[src/rtl/vga_timing_pkg.sv]
// ============================================================================
// Module : vga_timing_pkg
// Brief  : Shared VGA timing constants, total helpers and coordinate types.
// Rev    : 1.0 - initial release
// ============================================================================
`default_nettype none

package vga_timing_pkg;

    localparam int COORD_W      = 10;

    localparam int H_ACTIVE_DEF = 640;
    localparam int H_FP_DEF     = 16;
    localparam int H_SYNC_DEF   = 96;
    localparam int H_BP_DEF     = 48;
    localparam int V_ACTIVE_DEF = 480;
    localparam int V_FP_DEF     = 10;
    localparam int V_SYNC_DEF   = 2;
    localparam int V_BP_DEF     = 33;

    // Coordinate shared with the pixel generator.
    typedef logic [COORD_W-1:0] coord_t;
    // One bit wider so window bounds equal to 1024 stay representable.
    typedef logic [COORD_W:0]   bound_t;

    function automatic int h_total(input int act, input int fp, input int sync, input int bp);
        return act + fp + sync + bp;
    endfunction

    function automatic int v_total(input int act, input int fp, input int sync, input int bp);
        return act + fp + sync + bp;
    endfunction

endpackage

`default_nettype wire

[src/rtl/pixel_clk_en.sv]
// ============================================================================
// Module : pixel_clk_en
// Brief  : Divides the system clock into a per-pixel tick and first-clk flag.
// Rev    : 1.0 - initial release
// ============================================================================
`default_nettype none

module pixel_clk_en #(
    parameter int CLK_DIV = 4
) (
    input  logic clk,
    input  logic rst_n,
    output logic tick_o,
    output logic first_o
);

    // A one-bit counter is kept even for CLK_DIV==1; it then never leaves 0.
    localparam int DIV_W = (CLK_DIV > 1) ? $clog2(CLK_DIV) : 1;
    localparam logic [DIV_W-1:0] c_div_last = DIV_W'(CLK_DIV - 1);

    logic [DIV_W-1:0] div_q;
    logic [DIV_W-1:0] div_d;

    always_comb begin
        div_d = div_q + 1'b1;
        if (div_q == c_div_last) begin
            div_d = '0;
        end
    end

    always_ff @(posedge clk) begin
        if (!rst_n) begin
            div_q <= '0;
        end else begin
            div_q <= div_d;
        end
    end

    assign tick_o  = (div_q == c_div_last);
    assign first_o = (div_q == '0);

endmodule

`default_nettype wire

[src/rtl/vga_timing_gen.sv]
// ============================================================================
// Module : vga_timing_gen
// Brief  : VGA raster counters, sync decode and pixel/line/frame strobes.
// Rev    : 1.0 - initial release
// ============================================================================
`default_nettype none

module vga_timing_gen
    import vga_timing_pkg::*;
#(
    parameter int CLK_DIV  = 4,
    parameter int H_ACTIVE = H_ACTIVE_DEF,
    parameter int H_FP     = H_FP_DEF,
    parameter int H_SYNC   = H_SYNC_DEF,
    parameter int H_BP     = H_BP_DEF,
    parameter int V_ACTIVE = V_ACTIVE_DEF,
    parameter int V_FP     = V_FP_DEF,
    parameter int V_SYNC   = V_SYNC_DEF,
    parameter int V_BP     = V_BP_DEF
) (
    input  logic         clk,
    input  logic         rst_n,
    output logic [9:0]   h_cnt_o,
    output logic [9:0]   v_cnt_o,
    output logic         valid_o,
    output logic         hsync_n_o,
    output logic         vsync_n_o,
    output logic         pix_stb_o,
    output logic         line_start_o,
    output logic         frame_start_o
);

    localparam int c_h_total = h_total(H_ACTIVE, H_FP, H_SYNC, H_BP);
    localparam int c_v_total = v_total(V_ACTIVE, V_FP, V_SYNC, V_BP);

    generate
        if ((c_h_total > 1024) || (c_v_total > 1024) || (CLK_DIV < 1)) begin : g_bad_params
            $error("vga_timing_gen: totals must be <= 1024 and CLK_DIV >= 1");
        end
    endgenerate

    localparam coord_t c_h_last   = coord_t'(c_h_total - 1);
    localparam coord_t c_v_last   = coord_t'(c_v_total - 1);
    localparam bound_t c_h_act    = bound_t'(H_ACTIVE);
    localparam bound_t c_v_act    = bound_t'(V_ACTIVE);
    localparam bound_t c_hs_begin = bound_t'(H_ACTIVE + H_FP);
    localparam bound_t c_hs_end   = bound_t'(H_ACTIVE + H_FP + H_SYNC);
    localparam bound_t c_vs_begin = bound_t'(V_ACTIVE + V_FP);
    localparam bound_t c_vs_end   = bound_t'(V_ACTIVE + V_FP + V_SYNC);

    logic   w_pix_tick;
    logic   w_pix_first;
    coord_t hc_q, hc_d;
    coord_t vc_q, vc_d;
    bound_t w_h_ext, w_v_ext;

    logic   valid_d, hsync_n_d, vsync_n_d, pix_stb_d, line_start_d, frame_start_d;
    coord_t h_cnt_q, v_cnt_q;
    logic   valid_q, hsync_n_q, vsync_n_q, pix_stb_q, line_start_q, frame_start_q;

    pixel_clk_en #(
        .CLK_DIV (CLK_DIV)
    ) u_pixel_clk_en (
        .clk     (clk),
        .rst_n   (rst_n),
        .tick_o  (w_pix_tick),
        .first_o (w_pix_first)
    );

    always_comb begin
        hc_d = hc_q;
        vc_d = vc_q;
        if (w_pix_tick) begin
            if (hc_q == c_h_last) begin
                hc_d = '0;
                vc_d = (vc_q == c_v_last) ? '0 : vc_q + 1'b1;
            end else begin
                hc_d = hc_q + 1'b1;
            end
        end
    end

    always_ff @(posedge clk) begin
        if (!rst_n) begin
            hc_q <= '0;
            vc_q <= '0;
        end else begin
            hc_q <= hc_d;
            vc_q <= vc_d;
        end
    end

    // Decode the pre-edge state so every output lags it by exactly one clk.
    assign w_h_ext = {1'b0, hc_q};
    assign w_v_ext = {1'b0, vc_q};

    always_comb begin
        valid_d       = (w_h_ext < c_h_act) && (w_v_ext < c_v_act);
        hsync_n_d     = !((w_h_ext >= c_hs_begin) && (w_h_ext < c_hs_end));
        vsync_n_d     = !((w_v_ext >= c_vs_begin) && (w_v_ext < c_vs_end));
        pix_stb_d     = w_pix_first;
        line_start_d  = w_pix_first && (hc_q == '0);
        frame_start_d = line_start_d && (vc_q == '0);
    end

    always_ff @(posedge clk) begin
        if (!rst_n) begin
            h_cnt_q       <= '0;
            v_cnt_q       <= '0;
            valid_q       <= 1'b0;
            hsync_n_q     <= 1'b1;
            vsync_n_q     <= 1'b1;
            pix_stb_q     <= 1'b0;
            line_start_q  <= 1'b0;
            frame_start_q <= 1'b0;
        end else begin
            h_cnt_q       <= hc_q;
            v_cnt_q       <= vc_q;
            valid_q       <= valid_d;
            hsync_n_q     <= hsync_n_d;
            vsync_n_q     <= vsync_n_d;
            pix_stb_q     <= pix_stb_d;
            line_start_q  <= line_start_d;
            frame_start_q <= frame_start_d;
        end
    end

    assign h_cnt_o       = h_cnt_q;
    assign v_cnt_o       = v_cnt_q;
    assign valid_o       = valid_q;
    assign hsync_n_o     = hsync_n_q;
    assign vsync_n_o     = vsync_n_q;
    assign pix_stb_o     = pix_stb_q;
    assign line_start_o  = line_start_q;
    assign frame_start_o = frame_start_q;

endmodule

`default_nettype wire
[config.mk]
export PLATFORM = asap7
export DESIGN_NAME = vga_timing_gen
export DESIGN_NICKNAME = d
export VERILOG_FILES = /design/src/rtl/vga_timing_pkg.sv /design/src/rtl/pixel_clk_en.sv /design/src/rtl/vga_timing_gen.sv
export SDC_FILE = /design/constraint.sdc
export NUM_CORES = 1
export LEC_CHECK = 0
export ABC_AREA = 1
export BUFFER_PORTS_ARGS = -buffer_cell BUFx2_ASAP7_75t_R
export CAP_MARGIN = 0
export CORE_MARGIN = 1
export CORE_UTILIZATION = 60
export CORNER = BC
export CTS_BUF_LIST = BUFx2_ASAP7_75t_R BUFx4_ASAP7_75t_R BUFx8_ASAP7_75t_R
export DETAILED_ROUTE_END_ITERATION = 7
export PLACE_DENSITY = 0.9
export SETUP_SLACK_MARGIN = 5.0
export SLEW_MARGIN = 20
export SYNTH_ARGS = -nofsm -noshare
export SYNTH_HDL_FRONTEND = slang
export SYNTH_SLANG_ARGS = --single-unit
[constraint.sdc]
# times in ps, capacitances in fF
create_clock -name clk -period 300 [get_ports clk]
set_input_delay 30 -clock clk [delete_from_list [all_inputs] [get_ports clk]]
set_output_delay 30 -clock clk [all_outputs]
set_load 5 [all_outputs]
* Word level (Yosys, flattened, before mapping)
Cells that the tools add are included.
Operators by class: add/sub/neg operators 3, $lt $le $gt $ge 6, reductions and logical operators 12, eq/ne operators 3, bitwise gates (word level) 1, multiplexer cells 2
Operator list (number):
- 10-bit by 1-bit adder with 10-bit output, second input constant | 2
- 10-bit equality test, second input constant | 2
- 10-bit logical NOT | 2
- 10-bit less-than comparator, second input constant | 2
- 10-bit by 9-bit less-than comparator with 1-bit output, second input constant | 2
- 10-bit two-way mux | 2
- 10-bit greater-or-equal comparator, second input constant | 1
- 10-bit by 9-bit greater-or-equal comparator with 1-bit output, second input constant | 1
- 1-bit logical AND | 5
- 2-bit by 1-bit adder with 2-bit output, second input constant | 1
- 2-bit equality test, second input constant | 1
- 1-bit logical NOT | 2
- 2-bit logical NOT | 1
- 2-bit AND reduction | 1
- 2-bit OR reduction | 1
- 1-bit NOT | 1
Word-level totals: bits in registers 48, bits of input ports 2, logic and storage cells 38, output and inout bits 26

* Depth between registers and ports, before layout
Gate-level depths: netlist (run 1).
depth after elaboration 3, depth in mapped cells 8, depth with buffers taken out 7

* Hierarchy
From an unflattened synthesis (run 1), not the netlist that was laid out.
Unflattened totals: cell total of the unflattened synthesis 238, area total of the unflattened synthesis 31.478 µm²
Modules (own cells, without submodules):
- vga_timing_gen | area an instance 30.210 µm², instances 1, cells an instance 230, seq. area each 13.414 µm²
- pixel_clk_en | area an instance 1.268 µm², instances 1, cells an instance 8, seq. area each 0.583 µm²

* Worst setup path before layout (run 1)
Ideal clock, no wire load.
path type reg-to-reg, from register hc_q[0], to register vc_q[8], cell stages (with the launch flop) 8, path slack 121.6 ps, data arrival time 163.0 ps, setup time 15.4 ps, required time 284.6 ps, path buffers 0, period minus slack after synthesis 178.4 ps, path through DFFHQNx1 -> NOR2x2 -> NAND2x2 -> NOR2x2 -> NAND3x2 -> NOR2x2 -> AND2x4 -> NOR2x2
Between the ends: longest elaborated chain between the ends 2
RTL lines:
- start: declaration | RTL line vga_timing_gen.sv:53 | coord_t hc_q, hc_d;
- start signal: assignment | RTL line vga_timing_gen.sv:85 | hc_q <= '0;
- start signal: assignment | RTL line vga_timing_gen.sv:88 | hc_q <= hc_d;
- 10-bit equality test | RTL line vga_timing_gen.sv:74 | if (hc_q == c_h_last) begin
- 2-bit AND reduction (no source line)
- end signal: assignment | RTL line vga_timing_gen.sv:89 | vc_q <= vc_d;
- end: declaration | RTL line vga_timing_gen.sv:54 | coord_t vc_q, vc_d;
No other way between the ends. A chain may end at the register's enable or synchronous reset.

* Worst setup path in the final report (run 1)
Ends and elaborated chain as after synthesis.

==> metrics.md, run 1 <==
| Metric | Value |
|---|---|
| Status | `completed` |
| CTS Buf Count | `5` |
| Worst Setup End Kind | `register` |
| YS warnings | `1` |
| Post-synthesis register bit count | `48` |
| CTS tree | `done` |
| Tmin final | `191 ps` |
| CTS Buffer Depth | `2` |
| Register area share after synthesis | `44.8%` |
| Leakage power | `20.2 nW` |
| Starting density of the core | `62.0%` |
| Core area | `50.4 um2` |
| FMAX | `5240 MHz` |
| Final RePlAce weighted congestion | `0.487` |
| Final setup TNS | `0 ps` |
| # IOs | `28` |
| Async SR Flop Fraction | `0%` |
| Layout Cells excl Fill | `322` |
| Grt ovf | `0` |
| Fin nets | `271` |
| H-Tree Depth | `2` |
| Critical Setup Path Class | `register to register` |
| Hold-fix buffers, CTS | `0` |
| Mapped Cells | `242` |
| Average vias per placed instance | `5.71` |
| DR WL/cell | `1.31 um` |
| Crit Path Max Fanout | `5` |
| Die W | `9.22 um` |
| Mapped Nets | `244` |
| Syn Std Cell Area | `31.2 um2` |
| Port bufs | `27` |
| Worst-path clk slew | `31 ps` |
| Die area | `84.9 um2` |
| Yosys top cell area share | `44.8%` |
| Clk root buf | `BUFx2` |
| Actual slew at the worst max-slew pin | `74.2 ps` |
| Leading area contributor after synthesis | `DFFHQNx1` |
| Number of core rows | `26` |
| Num Clock Sinks | `48` |
| Diodes inserted | `0` |
| WP data required | `332 ps` |
| DP HPWL | `326 um` |
| DRC | `0` |
| Post-CTS resize count | `0` |
| Synth-to-Final Area Change | `11.7%` |
| Yosys cell types | `31` |
| Routed via count | `1839` |
| Initial DRC Count | `20` |
| Slew headroom | `76.8%` |
| Number of global-route vias before repair | `1676` |
| Total setup buffers inserted after CTS | `0` |
| Share of layout cells above drive strength 1 | `24.1%` |
| VDD IR max | `0.00303 V` |
| Hold WC Path Type | `primary input to register` |
| Most frequent cell after synthesis | `INVx1` |
| Data arrival, critical path | `223 ps` |
| Syn Area/Cell | `0.129 um2` |
| Cell Count Post-Placement | `314` |
| Pre-antenna DRT Iters | `3` |
| Final period util | `63.6%` |
| Main area contributors after synthesis | `DFFHQNx1 (45%), NOR2x1 (11%), INVx1 (6.9%)` |
| Hold Vio Cnt, Final | `0` |
| Max Transition Viols Final | `0` |
| Max cap viols | `0` |
| Die Ht | `9.22 um` |
| Final Skew | `4.26 ps` |
| First-pass GRT wire length | `697 um` |
| Top FF cell, synth | `DFFHQNx1` |
| Most instantiated cells after synthesis | `INVx1 (49), DFFHQNx1 (48), NOR2x1 (41)` |
| Largest net degree at the start of global routing | `26` |
| Total Routed Length | `422 um` |
| Power per cell area | `11400 nW/um2` |
| GR Util All Layers | `6.30%` |
| Type of origin of the critical path | `register` |
| RSZ-0062 raised after global routing | `false` |
| Antenna-violating nets left | `0` |
| Setup violators final | `0` |
| Clk Latency, worst-skew pair | `41 ps` |
[final cells by class]
class	instances	area (um2)
fillers	272	15.5
multi-input cells	136	14.3
flip-flops and latches	48	14.0
inverters	50	2.22
repair buffers	28	2.06
well taps	52	1.52
clock buffers	7	0.714
clock inverters	1	0.0729
[worst paths after layout]
check,slack [ps],from,cells after the start,end
min reg2reg,38,vc_q[5]$_SDFFE_PN0P_,1,v_cnt_o[5]$_SDFF_PN0_
max,109,hc_q[0]$_SDFFE_PN0P_,7,vc_q[8]$_SDFFE_PN0P_
max reg2reg,109,hc_q[0]$_SDFFE_PN0P_,7,vc_q[8]$_SDFFE_PN0P_
min,13,rst_n,3,vc_q[8]$_SDFFE_PN0P_
[placed cells by master (no fill, tap or decap), types with 3 or more instances in the layout]
cell type  instances
AND2x2             5
AND3x1            15
AO21x1             4
AOI21x1            8
BUFx2             32
DFFHQNx1          48
INVx1             49
NAND2x1           22
NAND2x2            3
NOR2x1            41
NOR2x2             7
OA21x2             4
OAI21x1            4
OR4x1              4
[metal layers]
layer	part of all wire (%)	global-route usage (%)	up-vias	routed length [um]
M3	47	12.2	76	200
M5	2.8	2.29	0	12
M4	7.6	2.43	15	32
M2	42	13.8	967	177
M6	0	0	0	0
M1	-	-	781	-
M7	0	0	-	0
[through the flow]
step                      area, um2  util, %  hold WS (ps)  total power, mW  setup WS (ps)
after floorplan                31.2        -          32.8            0.275            122
after global placement         34.1     67.7          36.6            0.279            114
after detailed placement       34.1     67.7          37.9            0.279            111
after CTS                      34.9     69.2          12.1            0.400            111
after global routing           34.9     69.2          11.6            0.405            104
final                          34.9     69.2          12.9            0.399            109
[state kept, by name, summed over array words and instances (netlist names)]
signal                flops
v_cnt_o                  10
hc_q                     10
vc_q                     10
h_cnt_o                  10
vsync_n_o                 1
line_start_o              1
u_pixel_clk_en.div_q      2
pix_stb_o                 1
hsync_n_o                 1
valid_o                   1
frame_start_o             1
[kinds of logic (layout without fill, tap and decap cells)]
logic type,Yosys count,after routing,share of synthesized area (%)
buf+inv,58,86,9.33
xor+xnor,4,4,2.10
flops,48,48,44.8
compound gates,21,21,7.28
simple gates,111,111,36.5
[worst max-delay path: stages (launching register included)]
cell and delay, ps:
DFFHQNx1 59, NOR2x2 24, NAND2x2 18, NOR2x2 16
NAND3x2 21, NOR2x2 15, AND2x4 18, NOR2x2 6
[report_power, final]
group	switching, mW	internal, mW	total [mW]
Clock	0.0747	0.0547	0.129
Combinational	0.0148	0.00785	0.0226
Sequential	0.00279	0.244	0.247
Power figures use the tool's default switching activity.
==> inputs of run 2 (changes only) <==
Settings changed: ABC_AREA 1 to 0, CORE_UTILIZATION 60 to 59, PLACE_DENSITY 0.9 to 0.89.
Clock period 300 ps to 194 ps, I/O delays scaled along.
==> run 2 against run 1 <==
Fmax rose by 6.6%. Global-route usage rose by 0.63 points. Utilization grew 2.0 points. Critical path type unchanged. Worst hold slack worse by 7.8 ps. Total power rose by 46%. Die area is 4.0% lower.
==> metrics.md, run 2 <==
| Metric | Value |
|---|---|
| Status | `completed (unchanged)` |
| Crit-path most repeated cell | `OR2x2 (was NOR2x2)` |
| RR Startpoint | `hc_q[3]$_SDFFE_PN0P_ (was hc_q[0]$_SDFFE_PN0P_)` |
| Max incr delay on CP | `54 ps (was 59 ps)` |
| Worst-path clk slew | `32 ps (was 31 ps)` |
| Mapped Nets | `217 (was 244)` |
| Yosys cell types | `32 (was 31)` |
| Share of layout cells above drive strength 1 | `34.4% (was 24.1%)` |
| Design Area, Final | `33.5 um2 (was 34.9 um2)` |
| Most instantiated cells after synthesis | `DFFHQNx1 (48), INVx1 (38), NOR2x1 (18) (was INVx1 (49), DFFHQNx1 (48), NOR2x1 (41))` |
| Main area contributors after synthesis | `DFFHQNx1 (48%), INVx1 (5.7%), NOR2x1 (5.4%) (was DFFHQNx1 (45%), NOR2x1 (11%), INVx1 (6.9%))` |
| Actual slew at the worst max-slew pin | `49.0 ps (was 74.2 ps)` |
| CTS Buffer Depth | `2 (unchanged)` |
| RSZ-0062 raised after global routing | `false (unchanged)` |
| Crit Path Max Fanout | `11 (was 5)` |
| DP Worst Slack | `18.6 ps (was 111 ps)` |
| Multi-input logic area | `12.3 um2 (was 14.3 um2)` |
| Average vias per placed instance | `5.99 (was 5.71)` |
| Starting density of the core | `62.0% (about the same)` |
| Final setup TNS | `0 ps (unchanged)` |
| H-Tree Depth | `2 (unchanged)` |
| CTS Buf Count | `5 (unchanged)` |
| Num Clock Sinks | `48 (unchanged)` |
| Largest net degree at the start of global routing | `24 (was 26)` |
| Power per cell area | `17400 nW/um2 (was 11400 nW/um2)` |
| Total Routed Length | `420 um (was 422 um)` |
| Syn Std Cell Area | `29.1 um2 (was 31.2 um2)` |
| Number of core rows | `25 (was 26)` |
| Slowest CP cell | `DFFHQNx1 (unchanged)` |
| Final period util | `92.2% (was 63.6%)` |
| Total Power | `582 uW (was 399 uW)` |
| # IOs | `28 (unchanged)` |
| Slew headroom | `84.7% (was 76.8%)` |
| Antenna-violating nets left | `0 (unchanged)` |
| Die area | `81.5 um2 (was 84.9 um2)` |
| Post-CTS resize count | `0 (unchanged)` |
| Placement Cell Area | `32.8 um2 (was 34.1 um2)` |
| Yosys top cell area share | `48.0% (was 44.8%)` |
| Register area share after synthesis | `48.0% (was 44.8%)` |
| # fillers | `215 (was 272)` |
| Worst Setup End Kind | `register (unchanged)` |
| Async SR Flop Fraction | `0% (unchanged)` |
| Hold WC Path Type | `primary input to register (unchanged)` |
| DP HPWL | `327 um (was 326 um)` |
| Setup ws final | `15.0 ps (was 109 ps)` |
| Hold Vio Cnt, Final | `0 (unchanged)` |
| Startpoint of the worst hold path | `rst_n (unchanged)` |
| Port bufs | `27 (unchanged)` |
| Reg-to-Reg End | `vc_q[4]$_SDFFE_PN0P_ (was vc_q[8]$_SDFFE_PN0P_)` |
| Syn Area/Cell | `0.136 um2 (was 0.129 um2)` |
| Data arrival, critical path | `209 ps (was 223 ps)` |
| First-pass GRT wire length | `702 um (was 697 um)` |
| Synth-to-Final Area Change | `14.9% (was 11.7%)` |
| Most common cell after layout, fill and taps aside | `DFFHQNx1 (was INVx1)` |
| CTS tree | `done (unchanged)` |
| Fin nets | `254 (was 271)` |
| Number of global-route vias before repair | `1634 (was 1676)` |
| WP data required | `224 ps (was 332 ps)` |
| Grt ovf | `0 (unchanged)` |
| Pre-antenna DRT Iters | `3 (unchanged)` |
| Top FF cell, synth | `DFFHQNx1 (unchanged)` |
| Setup violators final | `0 (unchanged)` |
| Post-synthesis register bit count | `48 (unchanged)` |
| R2R Setup Slk | `15 ps (was 109 ps)` |
| Routed via count | `1814 (was 1839)` |
| GR Util All Layers | `6.93% (was 6.30%)` |
| FMAX | `5590 MHz (was 5240 MHz)` |
| Critical Setup Path Class | `register to register (unchanged)` |
| Leading area contributor after synthesis | `DFFHQNx1 (unchanged)` |
| Clk root buf | `BUFx2 (unchanged)` |
| Register Area | `14.0 um2 (unchanged)` |
| Tmin final | `179 ps (was 191 ps)` |
| Most frequent cell after synthesis | `DFFHQNx1 (was INVx1)` |
| DRC | `0 (unchanged)` |
| Leakage power | `21.2 nW (was 20.2 nW)` |
| Final RePlAce weighted congestion | `0.488 (was 0.487)` |
| Final Skew | `3.95 ps (was 4.26 ps)` |
| Clk Latency, worst-skew pair | `42 ps (was 41 ps)` |
| Core Util, Final | `71.2% (was 69.2%)` |
| Commonest non-fill, non-tap cells in the layout | `DFFHQNx1 (48), INVx1 (38), BUFx2 (33) (was INVx1 (49), DFFHQNx1 (48), NOR2x1 (41))` |
| Diodes inserted | `0 (unchanged)` |
| YS warnings | `1 (unchanged)` |
| WHS Endpoint | `hc_q[1]$_SDFFE_PN0P_ (was vc_q[8]$_SDFFE_PN0P_)` |
| Die Ht | `9.03 um (was 9.22 um)` |
| Core area | `47.0 um2 (was 50.4 um2)` |
| Die W | `9.03 um (was 9.22 um)` |
| FF-to-FF path depth | `4 (was 7)` |
| Cell chain of the critical path | `OR2x2 -> OR2x2 -> OR5x1 -> AOI22x1 (was NOR2x2 -> NAND2x2 -> NOR2x2 -> NAND3x2 -> NOR2x2 -> AND2x4 -> NOR2x2)` |
| Max Transition Viols Final | `0 (unchanged)` |
| Initial DRC Count | `32 (was 20)` |
| DR WL/cell | `1.39 um (was 1.31 um)` |
| Type of origin of the critical path | `register (unchanged)` |
| Mapped Cells | `215 (was 242)` |
| Max cap viols | `0 (unchanged)` |
| Hold Path Depth | `3 (unchanged)` |
| VDD IR max | `0.00415 V (was 0.00303 V)` |
run 2: cell types whose count changed after synthesis, sizes merged, moves of 7 or more:
cell	delta
NOR2	-30
AND2	+7
AOI21	-8
INV	-12
NAND2	-20
OR3	+8
run 2: worst max-delay path by stage:
stage | start | endpoint | slack, ps | cells after the start
2_1_floorplan | hc_q[0]$_SDFFE_PN0P_ | vc_q[4]$_SDFFE_PN0P_ | 3 | 6
3_3_place_gp | hc_q[2]$_SDFFE_PN0P_ | vc_q[8]$_SDFFE_PN0P_ | 21 | 5
3_5_place_dp | hc_q[2]$_SDFFE_PN0P_ | vc_q[8]$_SDFFE_PN0P_ | 19 | 5
4_1_cts | hc_q[3]$_SDFFE_PN0P_ | vc_q[4]$_SDFFE_PN0P_ | 17 | 4
5_1_grt | hc_q[3]$_SDFFE_PN0P_ | vc_q[4]$_SDFFE_PN0P_ | 11 | 4
6_report | hc_q[3]$_SDFFE_PN0P_ | vc_q[4]$_SDFFE_PN0P_ | 15 | 4
run 2: layer usage:
layer / vias to the layer above / GRT usage (%) / share of wire (%) / routed length, um
M7: - / 0 / 0 / 0
M6: 0 / 0 / 0 / 0
M5: 0 / 3.05 / 3.3 / 14
M4: 18 / 2.60 / 11 / 45
M3: 101 / 13.5 / 48 / 201
M2: 921 / 14.8 / 38 / 159
M1: 774 / - / - / -
run 2: logic make-up after synthesis:
| group | share of synthesized area [%] |
|---|---|
| AND/OR/NAND/NOR | 30.5 |
| XOR/XNOR | 2.20 |
| AO/OA/AOI/OAI | 9.40 |
| buffers and inverters | 9.85 |
| flip-flops | 48.0 |
run 2: stage by stage:
| step | hold WS (ps) | instances |
|---|---|---|
| finish | 5.15 | 303 |
| global route | 2.86 | 303 |
| detailed placement | 39.8 | 294 |
| floorplan | 21.2 | 215 |
| CTS | 3.77 | 303 |
| global placement | 39.6 | 294 |
run 2: layout make-up:
type	count	area share, %
Clock inverter	3	0.653
Multi-Input combinational cell	115	36.7
Clock buffer	5	1.09
Sequential cell	48	41.8
Inverter	38	4.97
Timing Repair Buffer	44	10.5
Tap cell	50	4.36
run 2: power breakdown:
part,internal (mW),leakage (nW),switching [mW]
registers,0.377,7.79,0.00180
clock network,0.0438,0.364,0.123
logic,0.0158,13.0,0.0204
run 2: timing repair:
action | CTS | global route
endpoints found under the hold margin | 5 | 0
setup endpoints to repair | 0 | 0
setup buffers | 0 | 0
hold buffers | 1 | 0
run 2: critical path: cells and delay by family, from the launching register on:
kind | cells | cell delay, ps
simple gates | 3 | 99
flops | 1 | 54
compound gates | 1 | 11
==> inputs of run 3 (changes only) <==
Settings changed: HOLD_SLACK_MARGIN set to 8.0.
==> run 3 against run 2 <==
Via count fell by 0.50%. Global-route usage barely moved. Worst setup slack improved by 0.63 ps. Cell count rose by 0.66%. Critical path depth did not move. Non-clock buffer count rose by 2. Highest routed layer unchanged. Design area rose by 0.44%. Total power rose by 0.20%. Critical endpoint unchanged. Utilization rose by 0.31 points.
==> metrics.md, run 3 (synthesis gave the netlist of run 2 again) <==
| Metric | Value |
|---|---|
| Grt ovf | `0 (unchanged)` |
| Average vias per placed instance | `5.92 (was 5.99)` |
| RR Startpoint | `hc_q[3]$_SDFFE_PN0P_ (unchanged)` |
| Setup violators final | `0 (unchanged)` |
| Port bufs | `27 (unchanged)` |
| Number of global-route vias before repair | `1651 (was 1634)` |
| Leakage power | `21.3 nW (was 21.2 nW)` |
| Synth-to-Final Area Change | `15.4% (was 14.9%)` |
| Final period util | `91.9% (was 92.2%)` |
| Final RePlAce weighted congestion | `0.488 (unchanged)` |
| Antenna-violating nets left | `0 (unchanged)` |
| Starting density of the core | `62.0% (unchanged)` |
| DRC | `0 (unchanged)` |
| Max cap viols | `0 (unchanged)` |
| Total Routed Length | `425 um (was 420 um)` |
| Clk Latency, worst-skew pair | `42 ps (about the same)` |
| Cell chain of the critical path | `OR2x2 -> OR2x2 -> OR5x1 -> AOI22x1 (unchanged)` |
| Die W | `9.03 um (unchanged)` |
| Largest net degree at the start of global routing | `24 (unchanged)` |
| Power per cell area | `17300 nW/um2 (was 17400 nW/um2)` |
| Slew headroom | `84.8% (was 84.7%)` |
| Hold Vio Cnt, Final | `0 (unchanged)` |
| GR Util All Layers | `6.97% (was 6.93%)` |
| CTS Buf Count | `5 (unchanged)` |
| Hold WS | `19.3 ps (was 5.15 ps)` |
| Hold Path Depth | `4 (was 3)` |
| DR WL/cell | `1.39 um (about the same)` |
| Num Clock Sinks | `48 (unchanged)` |
| Diodes inserted | `0 (unchanged)` |
| Most common cell after layout, fill and taps aside | `DFFHQNx1 (unchanged)` |
| Startpoint of the worst hold path | `rst_n (unchanged)` |
| DP HPWL | `327 um (unchanged)` |
| Crit-path most repeated cell | `OR2x2 (unchanged)` |
| Type of origin of the critical path | `register (unchanged)` |
| Actual slew at the worst max-slew pin | `48.7 ps (was 49.0 ps)` |
| Total Power | `583 uW (was 582 uW)` |
| CTS Buffer Depth | `2 (unchanged)` |
| VDD IR max | `0.00417 V (was 0.00415 V)` |
| Data arrival, critical path | `209 ps (about the same)` |
| Tmin final | `178 ps (was 179 ps)` |
| Initial DRC Count | `23 (was 32)` |
| Core area | `47.0 um2 (unchanged)` |
| R2R Setup Slk | `16 ps (was 15 ps)` |
| Worst Setup End Kind | `register (unchanged)` |
| Commonest non-fill, non-tap cells in the layout | `DFFHQNx1 (48), INVx1 (38), BUFx2 (35) (was DFFHQNx1 (48), INVx1 (38), BUFx2 (33))` |
| Slowest CP cell | `DFFHQNx1 (unchanged)` |
| Worst-path clk slew | `32 ps (about the same)` |
| Hold WC Path Type | `primary input to register (unchanged)` |
| H-Tree Depth | `2 (unchanged)` |
| WP data required | `224 ps (about the same)` |
| Routed via count | `1805 (was 1814)` |
| WHS Endpoint | `pix_stb_o$_SDFF_PN0_ (was hc_q[1]$_SDFFE_PN0P_)` |
| Max Transition Viols Final | `0 (unchanged)` |
| Reg-to-Reg End | `vc_q[4]$_SDFFE_PN0P_ (unchanged)` |
| RSZ-0062 raised after global routing | `false (unchanged)` |
| Share of layout cells above drive strength 1 | `34.9% (was 34.4%)` |
| FMAX | `5610 MHz (was 5590 MHz)` |
| First-pass GRT wire length | `707 um (was 702 um)` |
| Die Ht | `9.03 um (unchanged)` |
| Number of core rows | `25 (unchanged)` |
| # IOs | `28 (unchanged)` |
| Crit Path Max Fanout | `11 (unchanged)` |
| Max incr delay on CP | `54 ps (about the same)` |
| Status | `completed (unchanged)` |
| Fin nets | `256 (was 254)` |
| Clk root buf | `BUFx2 (unchanged)` |
| Final setup TNS | `0 ps (unchanged)` |
| Critical Setup Path Class | `register to register (unchanged)` |
| Final Skew | `4.07 ps (was 3.95 ps)` |
| Die area | `81.5 um2 (unchanged)` |
| FF-to-FF path depth | `4 (unchanged)` |
| Pre-antenna DRT Iters | `3 (unchanged)` |
| CTS tree | `done (unchanged)` |
run 3: cell type report:
class	instances	area [um2]
Multi-Input combinational cell	115	12.3
Timing Repair Buffer	46	3.65
Clock inverter	3	0.219
Tap cell	50	1.46
Sequential cell	48	14.0
Fill cell	213	13.4
Inverter	38	1.66
Clock buffer	5	0.365
run 3: timing repair:
action                    4_1_cts  5_1_grt
hold endpoints to repair        5        0
hold buffers                    3        0
setup buffers                   0        0
gates resized for setup         0        0
run 3: critical path, delay by kind of cell (launching register included):
kind | cells | cell delay [ps]
compound gates | 1 | 11
simple gates | 3 | 100
flops | 1 | 54
run 3: routing by layer:
metal / track usage [%] / wire [um] / vias up
M6: 0 / 0 / 0
M3: 13.6 / 201 / 99
M7: 0 / 0 / -
M1: - / - / 778
M4: 2.60 / 44 / 20
M2: 14.9 / 164 / 908
M5: 3.05 / 14 / 0
run 3: worst max-delay path by stage:
| stage | end | depth (start not counted) | startpoint |
|---|---|---|---|
| after floorplan | vc_q[4]$_SDFFE_PN0P_ | 6 | hc_q[0]$_SDFFE_PN0P_ |
| after global placement | vc_q[8]$_SDFFE_PN0P_ | 5 | hc_q[2]$_SDFFE_PN0P_ |
| after detailed placement | vc_q[8]$_SDFFE_PN0P_ | 5 | hc_q[2]$_SDFFE_PN0P_ |
| after CTS | vc_q[4]$_SDFFE_PN0P_ | 4 | hc_q[3]$_SDFFE_PN0P_ |
| after global routing | vc_q[4]$_SDFFE_PN0P_ | 4 | hc_q[3]$_SDFFE_PN0P_ |
| final | vc_q[4]$_SDFFE_PN0P_ | 4 | hc_q[3]$_SDFFE_PN0P_ |
run 3: where the power goes:
part	total (mW)	switching [mW]	internal, mW
combinational	0.0373	0.0208	0.0165
clock	0.167	0.123	0.0438
sequential	0.378	0.00181	0.377
run 3: stage by stage:
step	utilization [%]	setup WS (ps)	cells	cell area (um2)
floorplan	-	3.09	215	29.1
CTS	71.5	16.6	305	33.6
global route	71.5	10.9	305	33.6
finish	71.5	15.7	305	33.6
global placement	69.8	20.7	294	32.8
detailed placement	69.8	18.6	294	32.8
